File: src/rtl/spi_pkg.sv
// Shared SPI definitions: default frame length and the receiver/initiator state encoding.
package spi_pkg;

  localparam int FRAME_BITS_DEFAULT = 16;

  typedef enum logic [1:0] {
    IDLE  = 2'd0,
    SHIFT = 2'd1,
    FULL  = 2'd2
  } spi_state_e;

  // Width needed to count 0..bits inclusive.
  function automatic int cnt_width(input int bits);
    return $clog2(bits + 1);
  endfunction

endpackage

File: src/rtl/spi_sync_edge.sv
// Two-flop synchronizer for one asynchronous SPI pin, with registered rise/fall events.
// level is delayed one stage past the synchronizer so it lines up with rise/fall.
module spi_sync_edge #(
  parameter logic RST_VAL = 1'b0
) (
  input  logic clk,
  input  logic rst,
  input  logic din,
  output logic level,
  output logic rise,
  output logic fall
);

  logic ff1;
  logic ff2;

  always_ff @(posedge clk) begin
    if (rst) begin
      ff1   <= RST_VAL;
      ff2   <= RST_VAL;
      level <= RST_VAL;
      rise  <= 1'b0;
      fall  <= 1'b0;
    end else begin
      ff1   <= din;
      ff2   <= ff1;
      level <= ff2;
      rise  <= ff2 & ~level;
      fall  <= ~ff2 & level;
    end
  end

endmodule

File: src/rtl/spi_frame_rx.sv
// SPI target receiver: oversampled ss_n/sck/mosi, 16-bit word assembly, valid/ack output.
// Optional MISO readback of the last accepted word when SPI_FRAME_RX_MISO_EN is defined.
//
//   state | meaning
//   IDLE  | waiting for ss_n to fall; bit count held at 0
//   SHIFT | collecting bits on sck rising edges
//   FULL  | all frame bits received; any further sck edge marks the frame as long
module spi_frame_rx
  import spi_pkg::*;
#(
  parameter int FRAME_BITS = FRAME_BITS_DEFAULT
) (
  input  logic                  clk,
  input  logic                  rst,
  input  logic                  ss_n,
  input  logic                  sck,
  input  logic                  mosi,
  output logic                  miso,
  output logic [FRAME_BITS-1:0] rx_data,
  output logic                  rx_valid,
  input  logic                  rx_ack,
  output logic                  frame_err,
  output logic                  overflow,
  output logic                  busy
);

  localparam int CNT_W = cnt_width(FRAME_BITS);
  localparam logic [CNT_W-1:0] FULL_CNT = CNT_W'(FRAME_BITS);

  logic ss_lvl, ss_rise, ss_fall;
  logic sck_lvl, sck_rise, sck_fall;
  logic mosi_s, mosi_rise, mosi_fall;

  spi_sync_edge #(.RST_VAL(1'b1)) u_sync_ss (
    .clk   (clk),
    .rst   (rst),
    .din   (ss_n),
    .level (ss_lvl),
    .rise  (ss_rise),
    .fall  (ss_fall)
  );

  spi_sync_edge #(.RST_VAL(1'b0)) u_sync_sck (
    .clk   (clk),
    .rst   (rst),
    .din   (sck),
    .level (sck_lvl),
    .rise  (sck_rise),
    .fall  (sck_fall)
  );

  spi_sync_edge #(.RST_VAL(1'b0)) u_sync_mosi (
    .clk   (clk),
    .rst   (rst),
    .din   (mosi),
    .level (mosi_s),
    .rise  (mosi_rise),
    .fall  (mosi_fall)
  );

  // A select already low when reset lifts must not start a frame: wait for the
  // synchronizer to flush, then require ss_n to be seen high before arming.
  logic [1:0] flush_cnt;
  logic       armed;

  always_ff @(posedge clk) begin
    if (rst) begin
      flush_cnt <= 2'd0;
      armed     <= 1'b0;
    end else begin
      if (flush_cnt != 2'd3) flush_cnt <= flush_cnt + 2'd1;
      if (flush_cnt == 2'd3 && ss_lvl) armed <= 1'b1;
    end
  end

  spi_state_e            state, state_nxt;
  logic [CNT_W-1:0]      bit_cnt, cnt_nxt;
  logic [FRAME_BITS-1:0] shift_reg, shift_nxt;
  logic                  long_flag, long_nxt;
  logic                  deliver, err_nxt;
  logic                  frame_start;

  assign frame_start = (state == IDLE) && ss_fall && armed;

  always_ff @(posedge clk) begin
    if (rst) begin
      state     <= IDLE;
      bit_cnt   <= '0;
      shift_reg <= '0;
      long_flag <= 1'b0;
    end else begin
      state     <= state_nxt;
      bit_cnt   <= cnt_nxt;
      shift_reg <= shift_nxt;
      long_flag <= long_nxt;
    end
  end

  always_comb begin
    state_nxt = state;
    cnt_nxt   = bit_cnt;
    shift_nxt = shift_reg;
    long_nxt  = long_flag;
    deliver   = 1'b0;
    err_nxt   = 1'b0;
    case (state)
      IDLE: begin
        cnt_nxt  = '0;
        long_nxt = 1'b0;
        if (frame_start) begin
          state_nxt = SHIFT;
          shift_nxt = '0;
        end
      end
      SHIFT: begin
        if (sck_rise) begin
          shift_nxt = {shift_reg[FRAME_BITS-2:0], mosi_s};
          cnt_nxt   = bit_cnt + CNT_W'(1);
        end
        // End of frame is judged on the count including a coincident sample.
        if (ss_rise) begin
          state_nxt = IDLE;
          if (cnt_nxt == FULL_CNT) deliver = 1'b1;
          else                     err_nxt = 1'b1;
        end else if (cnt_nxt == FULL_CNT) begin
          state_nxt = FULL;
        end
      end
      FULL: begin
        if (sck_rise) long_nxt = 1'b1;
        if (ss_rise) begin
          state_nxt = IDLE;
          if (long_nxt) err_nxt = 1'b1;
          else          deliver = 1'b1;
        end
      end
      default: state_nxt = IDLE;
    endcase
  end

  // A delivery while a word is pending drops the new word; a same-cycle ack
  // still retires the pending one.
  always_ff @(posedge clk) begin
    if (rst) begin
      rx_data   <= '0;
      rx_valid  <= 1'b0;
      frame_err <= 1'b0;
      overflow  <= 1'b0;
    end else begin
      frame_err <= err_nxt;
      overflow  <= deliver & rx_valid;
      if (deliver && !rx_valid) begin
        rx_data  <= shift_nxt;
        rx_valid <= 1'b1;
      end else if (rx_ack && rx_valid) begin
        rx_valid <= 1'b0;
      end
    end
  end

  assign busy = (state != IDLE);

`ifdef SPI_FRAME_RX_MISO_EN
  logic [FRAME_BITS-1:0] tx_shift;

  always_ff @(posedge clk) begin
    if (rst) begin
      tx_shift <= '0;
    end else if (frame_start) begin
      tx_shift <= rx_data;
    end else if (state == SHIFT && sck_fall) begin
      tx_shift <= {tx_shift[FRAME_BITS-2:0], 1'b0};
    end
  end

  assign miso = (state != IDLE) & tx_shift[FRAME_BITS-1];

  logic unused_edges;
  assign unused_edges = ^{sck_lvl, mosi_rise, mosi_fall};
`else
  assign miso = 1'b0;

  logic unused_edges;
  assign unused_edges = ^{sck_lvl, sck_fall, mosi_rise, mosi_fall};
`endif

endmodule
File: config.mk
export PLATFORM = ihp-sg13g2
export DESIGN_NAME = spi_frame_rx
export DESIGN_NICKNAME = d
export VERILOG_FILES = /design/src/rtl/spi_pkg.sv /design/src/rtl/spi_sync_edge.sv /design/src/rtl/spi_frame_rx.sv
export SDC_FILE = /design/constraint.sdc
export NUM_CORES = 1
export LEC_CHECK = 0
export ABC_CLOCK_PERIOD_IN_PS = 1300
export BUFFER_PORTS_ARGS = -buffer_cell sg13g2_buf_4
export CAP_MARGIN = 20
export CORE_MARGIN = 22
export CORE_UTILIZATION = 58
export CTS_BUF_LIST = sg13g2_buf_8
export CTS_CLUSTER_DIAMETER = 80
export DETAILED_ROUTE_END_ITERATION = 8
export PLACE_DENSITY = 0.82
export SYNTH_ARGS = -nofsm -noshare
export SYNTH_HDL_FRONTEND = slang
export SYNTH_SLANG_ARGS = --single-unit
File: constraint.sdc
create_clock -name clk -period 1.3 [get_ports clk]
set_clock_uncertainty 0.1 [all_clocks]
set_input_delay 0.195 -clock clk [delete_from_list [all_inputs] [get_ports clk]]
set_output_delay 0.195 -clock clk [all_outputs]
set_load 0.02 [all_outputs]
==> impl_metrics.json, run 1 <==
{
  "ys.flop_type": "dfrbpq_1",
  "antenna_left": 0,
  "core-area_um2": 7185,
  "wl_per_cell_um": 21.60,
  "dp_slack_ps": -30.94,
  "required_ps": 1300,
  "ys_warn_count": 1,
  "tightest_slew_ps": 163.5,
  "fillers": 269,
  "io_pins": 27,
  "fp-row-count": 22,
  "fp.dieArea_um2": 17110,
  "drv_fanout": 1,
  "place.detailed.hpwl_mm": 5.385,
  "final_nets": 348,
  "setup_viol": 0,
  "slew_viol_final": 0,
  "synthXorXnorAreaFrac_pct": 0,
  "r2r_slack_ps": 50,
  "drt-total-wl_mm": 7.473,
  "synth_compound_area_share_pct": 12.69,
  "fin_ws_ps": 51.09,
  "die_x_um": 130.8,
  "n_antenna_cell": 0,
  "cts_tree": "done",
  "synth_comb_area_leader": "simple AND/OR/NAND/NOR gates",
  "fin_crit_sh_pct": 96.07,
  "rr_startpoint": "bit_cnt[3]$_SDFFE_PP0P_",
  "hp-class": "in -> reg",
  "synth.distinct_cells": 27,
  "htree_levels": 4,
  "p_leak_uw": 0.1348,
  "status": "finished, violations left",
  "syn-cell-area_um2": 4369,
  "cp_num_buf_inv": 2,
  "yosysSeqAreaShare_pct": 65.04,
  "syn_inst": 222,
  "synth_area_per_cell_um2": 19.68,
  "power.density_nw_per_um2": 694.0,
  "drt_first_pass_iters": 4,
  "taps": 0,
  "io_buffers": 25,
  "crit_path_end_kind": "register",
  "cp.arrival_ps": 1240,
  "cp_max_fo": 8,
  "root_buffer": "buf_8",
  "dpl-instance-area_um2": 5224,
  "violations": "fanout limit",
  "dieHeight_um": 130.8,
  "routed-via-count": 1878,
  "gr-total-overflow": 0,
  "drc": 0,
  "antenna_found_initial": 0,
  "drive_above_1_share_pct": 17.63,
  "cts_buffer_depth": 2,
  "area_growth_pct": 31.15,
  "register_area_um2": 2847,
  "path_clk_slew_ps": 30,
  "drtIter0Drc": 99,
  "viasPerCell": 5.428,
  "holdBufCountCts": 0,
  "numCtsBuffers": 17,
  "rr_worst_depth": 7,
  "grt_max_degree": 17,
  "initial_core_util_pct": 60.81,
  "final_core_util_pct": 79.75,
  "r2r-end": "rx_data[12]$_SDFFE_PP0P_",
  "cts_sinks": 58,
  "gp_congestion": 0.4918,
  "drv_cap": 0,
  "synth_mux_area_share_pct": 0,
  "fmax_mhz": 800.7,
  "hold_end": "u_sync_mosi.ff1$_SDFF_PP0_",
  "synth-simple-area-share_pct": 16.86,
  "fin_crit_ps": 1249,
  "max-vdd-ir-drop_mv": 7.167,
  "crit_path_start_kind": "register",
  "hold_start": "mosi",
  "multiInputGateArea_um2": 1312,
  "worstSetupPathType": "reg -> reg",
  "clkLatencyLatePin_ps": 220,
  "holdPathStages": 2,
  "grt_use_total_pct": 6.431,
  "grt_pass1_wl_mm": 12.14,
  "slowest_delay_ps": 210,
  "path_cells": "nor4_2, nand3b_1, buf_1, a21o_1, buf_2, nand3_1, o21ai_1",
  "finalHoldViolations": 0,
  "design_area_um2": 5730,
  "cpLargestDelayFamily": "simple AND/OR/NAND/NOR gates",
  "grt_pass1_vias": 1931,
  "slowest_stage": "dfrbpq_1",
  "slew_headroom_pct": 93.48,
  "ys_seq_elements": 58
}
-- cells by family (layout without fill, tap and decap cells) --
kind of cell | Yosys count | after routing
AND/OR/NAND/NOR | 83 | 83
flip-flops | 58 | 58
AO/OA/AOI/OAI | 56 | 56
buffers and inverters | 23 | 90
other | 2 | 59
-- cell type report --
class,instances,area share [%]
flip-flops and latches,58,49.68
multi-input cells,139,22.89
repair buffers,59,11.62
tie cells,59,7.473
clock buffers,17,6.998
inverters,8,0.7600
clock inverters,6,0.5700
-- worst reg2reg max path, stage delays in order, from the launching register on --
cell and delay [ps]:
dfrbpq_1 210, nor4_2 160, nand3b_1 160, buf_1 110
a21o_1 120, buf_2 130, nand3_1 70, o21ai_1 60
-- how the worst max path moves through the flow --
stage | endpoint | depth (start not counted) | slack (ps) | startpoint
2_1_floorplan | rx_data[10]$_SDFFE_PP0P_ | 7 | 120 | u_sync_sck.rise$_SDFF_PP0_
3_3_place_gp | rx_data[11]$_SDFFE_PP0P_ | 6 | 70 | bit_cnt[1]$_SDFFE_PP0P_
3_5_place_dp | rx_data[12]$_SDFFE_PP0P_ | 6 | -30 | bit_cnt[1]$_SDFFE_PP0P_
4_1_cts | rx_data[13]$_SDFFE_PP0P_ | 7 | 9 | bit_cnt[1]$_SDFFE_PP0P_
5_1_grt | rx_data[12]$_SDFFE_PP0P_ | 7 | -40 | bit_cnt[3]$_SDFFE_PP0P_
6_report | rx_data[12]$_SDFFE_PP0P_ | 7 | 50 | bit_cnt[3]$_SDFFE_PP0P_
-- report_power, final --
| group | internal, µW | switching (µW) |
|---|---|---|
| clock | 961 | 511 |
| sequential | 2430 | 5.35 |
| combinational | 22.5 | 46.9 |
-- metal layers --
layer	share of wire, %	wire length [µm]	up-vias	global-route usage (%)
Metal1	-	-	999	-
Metal2	56	4184	822	17.83
Metal3	40	2962	57	8.917
Metal4	4.3	325	0	0.1348
Metal5	0	0	-	0
-- placed cells by master (no fill, tap or decap), types with 4 or more instances in the layout --
master	count
tiehi	58
dfrbpq_1	55
buf_4	27
nor2_1	25
buf_1	25
o21ai_1	23
nand3_1	20
buf_8	19
a22oi_1	17
inv_1	14
a21oi_1	11
nor2b_1	10
nand2b_1	5
buf_2	5
nand3b_1	4
or2_1	4
-- synthesized netlist by cell type (all sizes together) (2+ instances only) --
| library cell | number | share of area, % |
|---|---|---|
| a21o | 3 | 0.87 |
| a21oi | 13 | 2.8 |
| a22oi | 17 | 4.2 |
| and2 | 3 | 0.62 |
| and3 | 2 | 0.58 |
| buf | 15 | 4.1 |
| dfrbpq | 58 | 65 |
| inv | 8 | 1.0 |
| nand2 | 3 | 0.50 |
| nand2b | 5 | 1.0 |
| nand3 | 20 | 4.2 |
| nand3b | 4 | 1.2 |
| nor2 | 25 | 4.2 |
| nor2b | 12 | 2.6 |
| nor3 | 4 | 1.0 |
| o21ai | 23 | 4.8 |
| or2 | 4 | 0.83 |
-- stage by stage --
stage	TNS [ps]	std cells	hold WS [ps]	total power [µW]
6_report	0	346	28.38	3976
5_1_grt	-184.9	346	7.653	4088
4_1_cts	0	343	19.77	4000
3_5_place_dp	-30.94	318	122.3	2519
3_3_place_gp	0	318	116.4	2516
2_1_floorplan	0	279	114.4	2498
-- repair_timing --
item	CTS	global route
gates resized for setup	0	8
setup buffers	2	3
pin swaps	1	4
setup endpoints to repair	7	19
Power figures use the tool's default switching activity.
==> run 2: changes to the inputs <==
BUFFER_PORTS_ARGS = -buffer_cell sg13g2_buf_2   (was -buffer_cell sg13g2_buf_4)
PLACE_DENSITY = not set   (was 0.82)
PLACE_DENSITY_LB_ADDON = 0.08   (was not set)
==> run 2 against run 1 <==
  * The run still ends with fanout limit unresolved
  * Register-to-register slack about the same
  * Sequential share of layout area increased by 1.5 points
  * Largest power group unchanged
  * Utilization decreased by 2.4 points
  * Critical path type unchanged
==> impl_metrics.json, run 2 (synthesis gave the netlist of run 1 again) <==
{
  "multiInputGateArea_um2": 1314,
  "final_nets": 344,
  "root_buffer": "buf_8",
  "drive_above_1_share_pct": 18.13,
  "htree_levels": 4,
  "cts_buffer_depth": 2,
  "wl_per_cell_um": 19.72,
  "cts_sinks": 58,
  "cp.arrival_ps": 1230,
  "drtIter0Drc": 108,
  "clkLatencyLatePin_ps": 220,
  "antenna_left": 0,
  "area_growth_pct": 27.20,
  "taps": 0,
  "fp.dieArea_um2": 17110,
  "fp-row-count": 22,
  "metal4_length_um": 192,
  "p_leak_uw": 0.1347,
  "dp_slack_ps": -14.10,
  "fin_crit_sh_pct": 95.34,
  "status": "finished, violations left",
  "io_pins": 27,
  "initial_core_util_pct": 60.81,
  "gp_congestion": 0.4943,
  "routed-via-count": 1777,
  "viasPerCell": 5.196,
  "die_x_um": 130.8,
  "fillers": 307,
  "cp_max_fo": 8,
  "required_ps": 1290,
  "place.detailed.hpwl_mm": 4.889,
  "drc": 0,
  "fmax_mhz": 806.9,
  "grt_pass1_wl_mm": 11.24,
  "fin_crit_ps": 1239,
  "path_clk_slew_ps": 30,
  "power.density_nw_per_um2": 711.3,
  "grt_use_total_pct": 5.918,
  "final_core_util_pct": 77.35,
  "final_cell_mix": "tiehi (58), dfrbpq_1 (55), buf_2 (30), nor2_1 (25), o21ai_1 (23)",
  "io_buffers": 25,
  "wl_metal3_mm": 2.660,
  "setup_viol": 0,
  "crit_path_end_kind": "register",
  "drt_first_pass_iters": 4,
  "fin_ws_ps": 60.64,
  "slew_headroom_pct": 93.33,
  "metal2_length_mm": 3.892,
  "gr-total-overflow": 0,
  "max-vdd-ir-drop_mv": 8.562,
  "drt-total-wl_mm": 6.744,
  "worstSetupPathType": "reg -> reg",
  "crit_path_start_kind": "register",
  "holdBufCountCts": 0,
  "numCtsBuffers": 17,
  "holdWs_ps": 27.07,
  "grt_max_degree": 17,
  "cts_tree": "done",
  "final_common_cell": "tiehi",
  "dieHeight_um": 130.8,
  "slew_viol_final": 0,
  "tightest_slew_ps": 167.2,
  "violations": "fanout limit",
  "drv_fanout": 1,
  "core-area_um2": 7185,
  "power.total_uw": 3953,
  "antenna_found_initial": 0,
  "register_area_um2": 2847,
  "hp-class": "in -> reg",
  "n_antenna_cell": 0,
  "finalHoldViolations": 0,
  "grt_pass1_vias": 1918,
  "drv_cap": 0
}
==> run 2: changes by cell type in the layout (fill, tap and decap cells not counted), sizes merged <==
cell,change
buf,-4
==> run 2: final timing paths <==
check / from / to / slack [ps] / cells past startpoint
setup reg to reg: bit_cnt[1]$_SDFFE_PP0P_ / rx_data[14]$_SDFFE_PP0P_ / 60 / 8
hold reg to reg: u_sync_sck.level$_SDFF_PP0_ / u_sync_sck.rise$_SDFF_PP0_ / 130 / 1
hold / removal: mosi / u_sync_mosi.ff1$_SDFF_PP0_ / 30 / 2
setup / recovery: bit_cnt[1]$_SDFFE_PP0P_ / rx_data[14]$_SDFFE_PP0P_ / 60 / 8
==> run 2: routing by layer <==
metal   global-route usage, %  part of all wire (%)
Metal5                      0                     0
Metal2                  16.07                    58
Metal4                      0                   2.8
Metal3                  8.550                    39
==> run 2: final cells by class <==
cell class | instances | area share, %
repair buffers | 55 | 8.848
clock buffers | 17 | 7.215
clock inverters | 6 | 0.5877
multi-input cells | 139 | 23.64
tie cells | 59 | 7.705
inverters | 8 | 0.7835
flip-flops and latches | 58 | 51.22
==> run 2: worst max-delay path, cell delays in order (launching register included) <==
cell	delay (ps)
dfrbpq_2	200
and3_2	150
nand3_1	120
buf_1	100
a21oi_2	80
o21ai_1	70
buf_4	110
buf_8	90
o21ai_1	90
==> run 2: metrics by stage <==
step                      setup TNS (ps)  instance area (µm²)  instances
after floorplan                        0                 4783        279
after global placement                 0                 5057        316
after detailed placement          -32.22                 5057        316
after CTS                              0                 5510        340
after global routing             -0.1574                 5558        342
final                                  0                 5558        342
==> run 2: power breakdown <==
part           internal (µW)  switching, µW
combinational           18.0           44.7
sequential              2430           5.34
clock                    961            494
==> run 2: repair_timing <==
action,CTS,global route
setup buffers,1,2
pin swaps,1,5
gates resized for setup,1,10
endpoints found under the setup margin,8,15
